**config.mk**
```make
export PLATFORM = ihp-sg13g2
export DESIGN_NAME = pci_req_arbiter
export DESIGN_NICKNAME = d
export VERILOG_FILES = /design/src/rtl/pci_req_arbiter.sv
export SDC_FILE = /design/constraint.sdc
export NUM_CORES = 1
export LEC_CHECK = 0
export BUFFER_PORTS_ARGS = -buffer_cell sg13g2_buf_2
export CAP_MARGIN = 20
export CORE_AREA = 22 22 138 141
export DETAILED_ROUTE_END_ITERATION = 8
export DIE_AREA = 0 0 160 163
export GPL_ROUTABILITY_DRIVEN = 0
export PLACE_DENSITY = 0.9
export SYNTH_ARGS = -nofsm -noshare
export SYNTH_HDL_FRONTEND = slang
export SYNTH_SLANG_ARGS = --single-unit
```
**constraint.sdc**
```tcl
create_clock -name HCLK -period 1.3 [get_ports HCLK]
set_input_delay 0.195 -clock HCLK [delete_from_list [all_inputs] [get_ports HCLK]]
set_output_delay 0.195 -clock HCLK [all_outputs]
set_load 0.02 [all_outputs]
```
**src/rtl/pci_req_arbiter.sv**
```systemverilog
// pci_req_arbiter: round-robin sharing of one PCI master port among NUM_REQ bridges.
// Define PCI_ARB_TIMEOUT_EN to add a per-grant watchdog that reports expiry on s_err.
module pci_req_arbiter #(
   parameter int NUM_REQ = 4,
   parameter int ADDR_W  = 32,
   parameter int DATA_W  = 32,
   parameter int TIMEOUT = 64
) (
   input  logic                      HCLK,
   input  logic                      HRESETn,
   input  logic [NUM_REQ-1:0]        s_req,
   input  logic [NUM_REQ-1:0]        s_wr,
   input  logic [NUM_REQ*ADDR_W-1:0] s_addr,
   input  logic [NUM_REQ*DATA_W-1:0] s_wdata,
   output logic [NUM_REQ-1:0]        s_gnt,
   output logic [DATA_W-1:0]         s_rdata,
   output logic [NUM_REQ-1:0]        s_ready,
   output logic [NUM_REQ-1:0]        s_err,
   output logic                      m_req,
   output logic                      m_wr,
   output logic [ADDR_W-1:0]         m_addr,
   output logic [DATA_W-1:0]         m_wdata,
   input  logic [DATA_W-1:0]         m_rdata,
   input  logic                      m_ready
);
   localparam int IW = $clog2(NUM_REQ);
   typedef enum logic [1:0] {IDLE, GRANT, RELEASE} state_t;
   state_t state_q, state_d;
   logic [NUM_REQ-1:0] gnt_q, gnt_d;
   logic [IW-1:0] last_q, last_d, win, idx;
   logic done, expire;
   assign done = m_ready || !s_req[last_q];
`ifdef PCI_ARB_TIMEOUT_EN
   localparam int WW = $clog2(TIMEOUT + 1);
   logic [WW-1:0] wdog_q, wdog_d;
   logic [NUM_REQ-1:0] err_q, err_d;
   always_comb begin
      wdog_d = (state_q == GRANT) ? wdog_q + WW'(1) : '0;
      expire = (state_q == GRANT) && !done && (wdog_q == WW'(TIMEOUT));
      err_d  = expire ? gnt_q : '0;
   end
   always_ff @(posedge HCLK or negedge HRESETn) begin
      if (!HRESETn) begin
         wdog_q <= '0;
         err_q  <= '0;
      end else begin
         wdog_q <= wdog_d;
         err_q  <= err_d;
      end
   end
   assign s_err = err_q;
`else
   assign expire = 1'b0;
   assign s_err  = '0;
`endif
   // scan downward so the nearest set bit after last_q is the one left standing
   always_comb begin
      win = last_q;
      idx = '0;
      for (int i = NUM_REQ; i >= 1; i--) begin
         idx = IW'((int'(last_q) + i) % NUM_REQ);
         if (s_req[idx]) win = idx;
      end
   end
   always_comb begin
      state_d = state_q;
      gnt_d   = gnt_q;
      last_d  = last_q;
      case (state_q)
         IDLE: if (|s_req) begin
            state_d = GRANT;
            gnt_d   = NUM_REQ'(1) << win;
            last_d  = win;
         end
         GRANT: if (done || expire) begin
            state_d = RELEASE;
            gnt_d   = '0;
         end
         default: begin
            state_d = IDLE;
            gnt_d   = '0;
         end
      endcase
   end
   always_ff @(posedge HCLK or negedge HRESETn) begin
      if (!HRESETn) begin
         state_q <= IDLE;
         gnt_q   <= '0;
         last_q  <= IW'(NUM_REQ - 1);
      end else begin
         state_q <= state_d;
         gnt_q   <= gnt_d;
         last_q  <= last_d;
      end
   end
   assign s_gnt   = gnt_q;
   assign m_req   = (state_q == GRANT);
   assign m_wr    = |(gnt_q & s_wr);
   assign m_addr  = m_req ? s_addr[int'(last_q)*ADDR_W +: ADDR_W] : '0;
   assign m_wdata = m_req ? s_wdata[int'(last_q)*DATA_W +: DATA_W] : '0;
   assign s_ready = m_ready ? gnt_q : '0;
   assign s_rdata = m_rdata;
endmodule

```
Word-level counts from Yosys, hierarchy flattened:

Index checks and enable logic that the tools add are counted.

* eq/ne operators: 3
* $lt $le $gt $ge: 5
* multiplexer cells: 23
* bitwise logic cells: 1
* add/subtract/negate cells: 4
* reductions and logical operators: 7
* shift operators: 3

Operator list (number)
* $shiftx 128x8->32: 2
* $mux 32: 2
* $lt 2x3->1 const B: 5
* $mux 2: 6
* $mux 4: 3
* $bmux 1 s2: 5
* $pmux 4 s2: 1
* $reduce_or 4->1: 2
* $mux 1: 5
* $add 2x1->2 const B: 2
* $add 2x2->2 const B: 2
* $and 4x4->4: 1
* $pmux 2 s2: 1
* $reduce_and 2->1: 2
* $shl 1x2->4 const A: 1
* $eq 2x1->1 const B: 1
* $logic_not 2->1: 1
* $ne 2x1->1 const B: 1
* $ne 2x2->1 const B: 1
* $logic_not 1->1: 1
* $logic_or 1x1->1: 1

* flip-flop bits (word level): 8
* input bits: 299
* output and inout port bits: 110
* word-level logic and storage cells: 49

Logic depth before layout (Yosys ltp):

Gate-level depths: netlist of the first run.

* word-level depth: 10
* mapped depth: 6
* mapped depth without buffers: 5

Least setup slack after synthesis of the first run:

Ideal clock, no wire load.

* path type: register to output
* start point: register last_q[1]
* end point: output m_addr[0]
* data required time: 1105 ps
* setup slack: 300 ps
* stages on the path, launching flop included: 6
* path buffers: 3
* data arrival time: 805 ps
* cell sequence: dfrbpq_1 -> buf_4 -> buf_8 -> buf_8 -> mux4_1 -> and2_1

* longest elaborated chain between the ends: 2

Ends and longest elaborated chain
* start, declared: line 30 `logic [IW-1:0] last_q, last_d, win, idx;`
* start signal, assigned: line 89 `last_q <= IW'(NUM_REQ - 1);`
* start signal, assigned: line 93 `last_q <= last_d;`
* $shiftx 128x8->32: line 99 `assign m_addr = m_req ? s_addr[int'(last_q)*ADDR_W +: ADDR_W] : '0;`
* $mux 32: line 99
* end, declared: line 21 `output logic [ADDR_W-1:0] m_addr,`

No other way between the ends.

Final worst setup path of the first run:

* start point: register state_q[0]
* end point: output m_wdata[5]

* longest elaborated chain between the ends: 2

Ends and longest elaborated chain
* start, declared: line 28 `state_t state_q, state_d;`
* start signal, assigned: line 91 `state_q <= state_d;`
* $eq 2x1->1: line 97 `assign m_req = (state_q == GRANT);`
* $mux 32: line 100 `assign m_wdata = m_req ? s_wdata[int'(last_q)*DATA_W +: DATA_W] : '0;`
* end, declared: line 22 `output logic [DATA_W-1:0] m_wdata,`

No other way between the ends.

==> results of run 1 <==
## registers in the layout, summed over array words and instances (netlist names)
name and flops:
state_q 2, s_gnt 4, last_q 2
## final timing paths
kind                                  from          to  slack, ns  depth (start not counted)
worst max-delay path            state_q[0]  m_wdata[5]       0.05                          6
worst min-delay path               HRESETn   last_q[0]       0.28                          1
worst max register to register   last_q[0]    s_gnt[2]       0.25                          5
worst min register to register    s_gnt[1]    s_gnt[1]       0.32                          2
max in group asynchronous          HRESETn    s_gnt[1]       0.99                          1
min in group HCLK                 s_gnt[1]    s_gnt[1]       0.32                          2
## area by class of cell
type	count	area [µm²]	share of cell area [%]
Clock buffer	3	43.5	0.562
Inverter	2	10.9	0.141
Sequential cell	8	396	5.11
Tie cell	4	29.0	0.375
Timing Repair Buffer	386	3790	48.9
Multi-Input combinational cell	171	3480	44.9
## power by group
part	internal (µW)	switching [µW]	total [µW]
sequential	500	76.1	577
combinational	3540	2450	5990
clock	84.1	50.0	134
total	4130	2580	6710
## Yosys cell counts, drive strengths merged (2+ instances only)
master  instances
dfrbpq          8
nor2b           2
o21ai           4
buf            60
nand2b          2
nor3            2
nand2           9
mux2            3
inv             2
and2           69
nand3           2
a22oi           2
a21oi           3
mux4           65
nor4            3
## repair_timing
action	4_1_cts	5_1_grt
setup buffers	0	1
endpoints found under the setup margin	54	51
resized for setup	26	4
## per-stage QoR
step / worst slack, ns / total power (µW)
global placement: 0.150 / 6110
finish: 0.0510 / 6710
detailed placement: -0.0883 / 6260
CTS: 0.00371 / 6680
floorplan: 0.300 / 4630
global route: -0.0223 / 7030
## critical path, cell delays in order, from the launching register on
cell	delay, ns
dfrbpq_1	0.21
nor2b_2	0.13
buf_2	0.11
buf_4	0.11
buf_2	0.11
and2_1	0.11
buf_2	0.11
## layer usage
metal	vias up	part of all wire (%)	track usage, %
Metal1	1627	-	-
Metal2	1612	50	26.7
Metal3	147	47	18.0
Metal4	2	3.7	0.623
Metal5	-	0.0044	0
## cells by family after synthesis
kind of cell | after synthesis | synth area share [%]
simple gates | 94 | 19.2
mux | 68 | 56.6
buf+inv | 62 | 13.4
compound gates | 9 | 1.91
flops | 8 | 8.76
other cells | 1 | 0.162
## placed cells by master, fill, tap and decap left out, drive strengths merged, types with 3 or more instances in the layout
cell	n
a21oi	3
and2	69
buf	389
dfrbpq	8
mux2	3
mux4	65
nand2	9
nor4	3
o21ai	4
tielo	4
==> results.json, run 1 <==
{
  "root_buffer": "buf_4",
  "slew-limit-headroom_pct": 90.3,
  "maxSlewViolCount": 0,
  "fin_skew_ns": 0.00365,
  "cts_buffers": 3,
  "rows": 31,
  "die-area_um2": 26100,
  "pwr_density_cell_nw_per_um2": 866,
  "period_share_pct": 96.1,
  "route.detailed.drc": 0,
  "instances_no_fill": 574,
  "cp_max_fo": 8,
  "numPortBuffers": 340,
  "hold_violations": 0,
  "ctsHtreeMaxLevel": 1,
  "grt_max_degree": 9,
  "vdd_ir_drop_max_uv": 36600,
  "crit_arrival_ns": 1.05,
  "metal2_length_mm": 11.2,
  "vias": 3388,
  "path_class": "reg -> out",
  "layout-drive-gt1-share_pct": 66.0,
  "syn2layout_area_growth_pct": 73.2,
  "yosys_warnings": 1,
  "start_kind": "flip-flop",
  "status": "finished clean",
  "ys_seq_elements": 8,
  "whs_ns": 0.283,
  "nets": 875,
  "fp.dieH_um": 163,
  "clk_latency_ns": 0.16,
  "netlist_area_um2": 4470,
  "finalCriticalPeriod_ns": 1.25,
  "firstDrtPassIters": 4,
  "synth.top_cell.area_share_pct": 55.4,
  "nWellTaps": 0,
  "cts_tree": "built",
  "wl_per_cell_um": 39.4,
  "grt_pass1_wl_mm": 30.8,
  "wl_metal3_mm": 10.5,
  "rsz0062_at_grt": "true",
  "clkTransAtPathRegs_ns": 0.03,
  "hold_class": "in -> async",
  "fill_cells": 720,
  "track_usage_pct": 11.0,
  "start_util_pct": 33.0,
  "viasPerCell": 5.90,
  "end_kind": "primary output",
  "wl_mm": 22.6,
  "tightest_slew_ns": 0.244,
  "io-pin-count": 409,
  "dp_cells": 570,
  "fmax_mhz": 801,
  "drtIter0Drc": 244,
  "synth_flop_cell": "dfrbpq_1",
  "ys_top_cells_by_area": "mux4_1 (55%), and2_1 (14%), dfrbpq_1 (8.8%)",
  "synth_area_per_cell_um2": 18.5,
  "grt-ovfl-total": 0,
  "diodes": 0,
  "wl_metal4_um": 838,
  "dpl_cell_area_um2": 7480,
  "seq_area_frac_synth_pct": 8.76,
  "tns_ns": 0,
  "drv_fanout": 0,
  "hold_buffers": 0,
  "final_antenna_net_count": 0,
  "required_ns": 1.11,
  "cap_violations": 0,
  "yosysTopAreaCell": "mux4_1",
  "final_util_pct": 57.1,
  "hpwl_mm": 20.8,
  "synth_cell_types": 25,
  "p_leak_uw": 0.439,
  "first_global_vias": 3513,
  "antenna_found_initial": 0,
  "setup_viol": 0,
  "cts_sinks": 8,
  "cts_buffer_depth": 2,
  "die_w_um": 160,
  "syn_inst": 242,
  "final_area_um2": 7750,
  "core-area_um2": 13600
}
No activity file was read; power rests on OpenSTA's default activity.
==> run 2: changes to the inputs <==
- ABC_AREA: default -> 1
- CORE_AREA: 22 22 138 141 -> 22 22 143 146
- DIE_AREA: 0 0 160 163 -> 0 0 165 168
- PLACE_DENSITY: 0.9 -> 0.89
==> results.json, run 2 <==
{
  "status": "finished with violations",
  "violations": "setup timing",
  "synth_compound_area_share_pct": 41.5,
  "instances_no_fill": 881,
  "drv_fanout": 0,
  "busiest_layer": "Metal2",
  "cap_violations": 0,
  "hold_class": "in -> async",
  "grt_pass1_wl_mm": 35.1,
  "p_leak_uw": 0.428,
  "final_area_um2": 8980,
  "fp.dieH_um": 168,
  "gr-usage-metal3_pct": 19.2,
  "synthMuxAreaShare_pct": 0,
  "start_kind": "flip-flop",
  "total_power_uw": 7320,
  "cp.depth": 7,
  "hpwl_mm": 22.7,
  "seq_area_frac_synth_pct": 7.66,
  "crit_path_end": "m_addr[26]",
  "rsz0062_at_grt": "true",
  "slew-limit-headroom_pct": 92.4,
  "crit_arrival_ns": 1.13,
  "dp_cells": 872,
  "netSwitchingPower_uw": 3790,
  "rows": 32,
  "synth_flop_cell": "dfrbpq_1",
  "grt-ovfl-total": 0,
  "dpl_cell_area_um2": 8380,
  "whs_ns": 0.292,
  "synth_xor_area_share_pct": 0.567,
  "ys_top_cells_by_area": "a221oi_1 (18%), nand2_1 (16%), a21oi_1 (12%)",
  "path_class": "reg -> out",
  "synth_comb_area_leader": "compound AO/OA/AOI/OAI gates",
  "netlist_area_um2": 5120,
  "final_common_cell": "buf_2",
  "wl_per_cell_um": 29.6,
  "syn2layout_area_growth_pct": 75.5,
  "synth_cell_types": 22,
  "clock_power_share_pct": 1.9,
  "fin_skew_ns": 0.000894,
  "vias": 5052,
  "firstDrtPassIters": 4,
  "p_int_uw": 3530,
  "ff2ff_path_depth": 9,
  "yosysTopAreaCell": "a221oi_1",
  "pwr_density_cell_nw_per_um2": 815,
  "ys_seq_elements": 8,
  "cp_common_cell": "buf_16",
  "gr-usage-metal2_pct": 27.3,
  "antenna_found_initial": 0,
  "finalCriticalPeriod_ns": 1.32,
  "track_usage_pct": 11.5,
  "metal4_usage_pct": 0.212,
  "clk_latency_ns": 0.16,
  "slowest_stage": "dfrbpq_2",
  "core-area_um2": 14600,
  "critical-path-max-stage-delay_ns": 0.22,
  "route.detailed.drc": 0,
  "hold_buffers": 0,
  "maxSlewViolCount": 0,
  "syn_inst": 517,
  "cts_buffers": 3,
  "start_util_pct": 35.1,
  "layout-drive-gt1-share_pct": 49.9,
  "synth.most_common_cell": "nand2_1",
  "numPortBuffers": 340,
  "synth_commonest_cells": "nand2_1 (110), buf_1 (70), a21oi_1 (67)",
  "ctsHtreeMaxLevel": 1,
  "first_global_vias": 4739,
  "vdd_ir_drop_max_uv": 20900,
  "hold_violations": 0,
  "die_w_um": 165,
  "nWellTaps": 0,
  "synth_area_per_cell_um2": 9.90,
  "cts_tree": "built",
  "nets": 1182,
  "combPwrFrac_pct": 90.9,
  "wl_mm": 26.1,
  "io-pin-count": 409,
  "cts_sinks": 8,
  "die-area_um2": 27700,
  "tightest_slew_ns": 0.192,
  "r2r-end": "s_gnt[0]",
  "final_antenna_net_count": 0,
  "cp_max_fo": 7,
  "critPathLaunch": "last_q[1]",
  "period_share_pct": 102,
  "final_util_pct": 61.6,
  "drtIter0Drc": 325,
  "setup_slack_ns": -0.0201,
  "viasPerCell": 5.73,
  "largest_reg_flops": 4,
  "synth.top_cell.area_share_pct": 18.1,
  "setup_viol": 3,
  "grt_max_degree": 9,
  "synthSimpleGateAreaFrac_pct": 33.1,
  "clkTransAtPathRegs_ns": 0.04,
  "root_buffer": "buf_4",
  "r2r_slack_ns": 0.14,
  "fmax_mhz": 758,
  "pwr-share-seq_pct": 7.1,
  "yosys_warnings": 1,
  "switching_share_pct": 51.8,
  "mostFrequentLayoutCells": "buf_2 (375), nand2_1 (110), o21ai_1 (65), a221oi_1 (64)",
  "diodes": 0,
  "worst-path-buf-inv": 4,
  "fill_cells": 825,
  "required_ns": 1.11,
  "rr_startpoint": "last_q[0]",
  "end_kind": "primary output",
  "path_cells": "buf_8, buf_16, buf_16, nand2b_1, o21ai_1, a221oi_1, buf_2",
  "cts_buffer_depth": 2,
  "critPathTopFamily": "buffers and inverters"
}
## run 2: cell type report
| class | instances | area (µm²) | area share, % |
|---|---|---|---|
| repair buffers | 448 | 4550 | 50.6 |
| flip-flops and latches | 8 | 396 | 4.40 |
| tie cells | 4 | 29.0 | 0.323 |
| clock buffers | 3 | 43.5 | 0.485 |
| multi-input cells | 405 | 3880 | 43.2 |
| inverters | 13 | 90.7 | 1.01 |
## run 2: how the worst min path moves through the flow
stage | start | to | slack, ns
final | HRESETn | s_gnt[3] | 0.29
after global routing | HRESETn | last_q[1] | 0.30
after CTS | HRESETn | s_gnt[3] | 0.29
after detailed placement | s_gnt[2] | s_gnt[2] | 0.32
after global placement | s_gnt[1] | s_gnt[1] | 0.31
after floorplan | HRESETn | last_q[0] | 0.29
## run 2: repair_timing
action                                  4_1_cts  5_1_grt
endpoints found under the setup margin       43       64
setup buffers                                 1        6
resized for setup                            22       67
pin swaps                                     1       25
## run 2: kinds of logic after synthesis
family	after synthesis
and+or+nand+nor	207
AOI/OAI and AO/OA	196
buffers and inverters	103
DFF	8
xor gates and xnor gates	2
other	1
## run 2: metal layers
metal | vias up | wire [µm]
Metal1 | 2526 | -
Metal2 | 2257 | 12100
Metal3 | 269 | 12300
Metal4 | 0 | 1680
Metal5 | - | 0
## run 2: worst register-to-register path, stage by stage (launching register included)
cell	delay (ns)
dfrbpq_2	0.21
buf_4	0.14
inv_8	0.04
nand2_1	0.06
nand3_1	0.09
nand3_1	0.10
nand2_2	0.14
nor2_2	0.10
nand3_1	0.12
nand2_1	0.05
## run 2: power groups by stage
stage	registers [µW]	logic (µW)	clock network, µW
global placement	506	5620	0
floorplan	508	3540	0
CTS	511	5890	143
detailed placement	508	5740	0
global route	530	7150	154
finish	522	6660	143
## run 2: stage by stage
stage / setup TNS, ns / setup slack, ns
3_5_place_dp: 0 / 0.0838
4_1_cts: -0.0708 / -0.0257
5_1_grt: -0.967 / -0.0641
6_report: -0.0313 / -0.0201
3_3_place_gp: 0 / 0.133
2_1_floorplan: 0 / 0.154
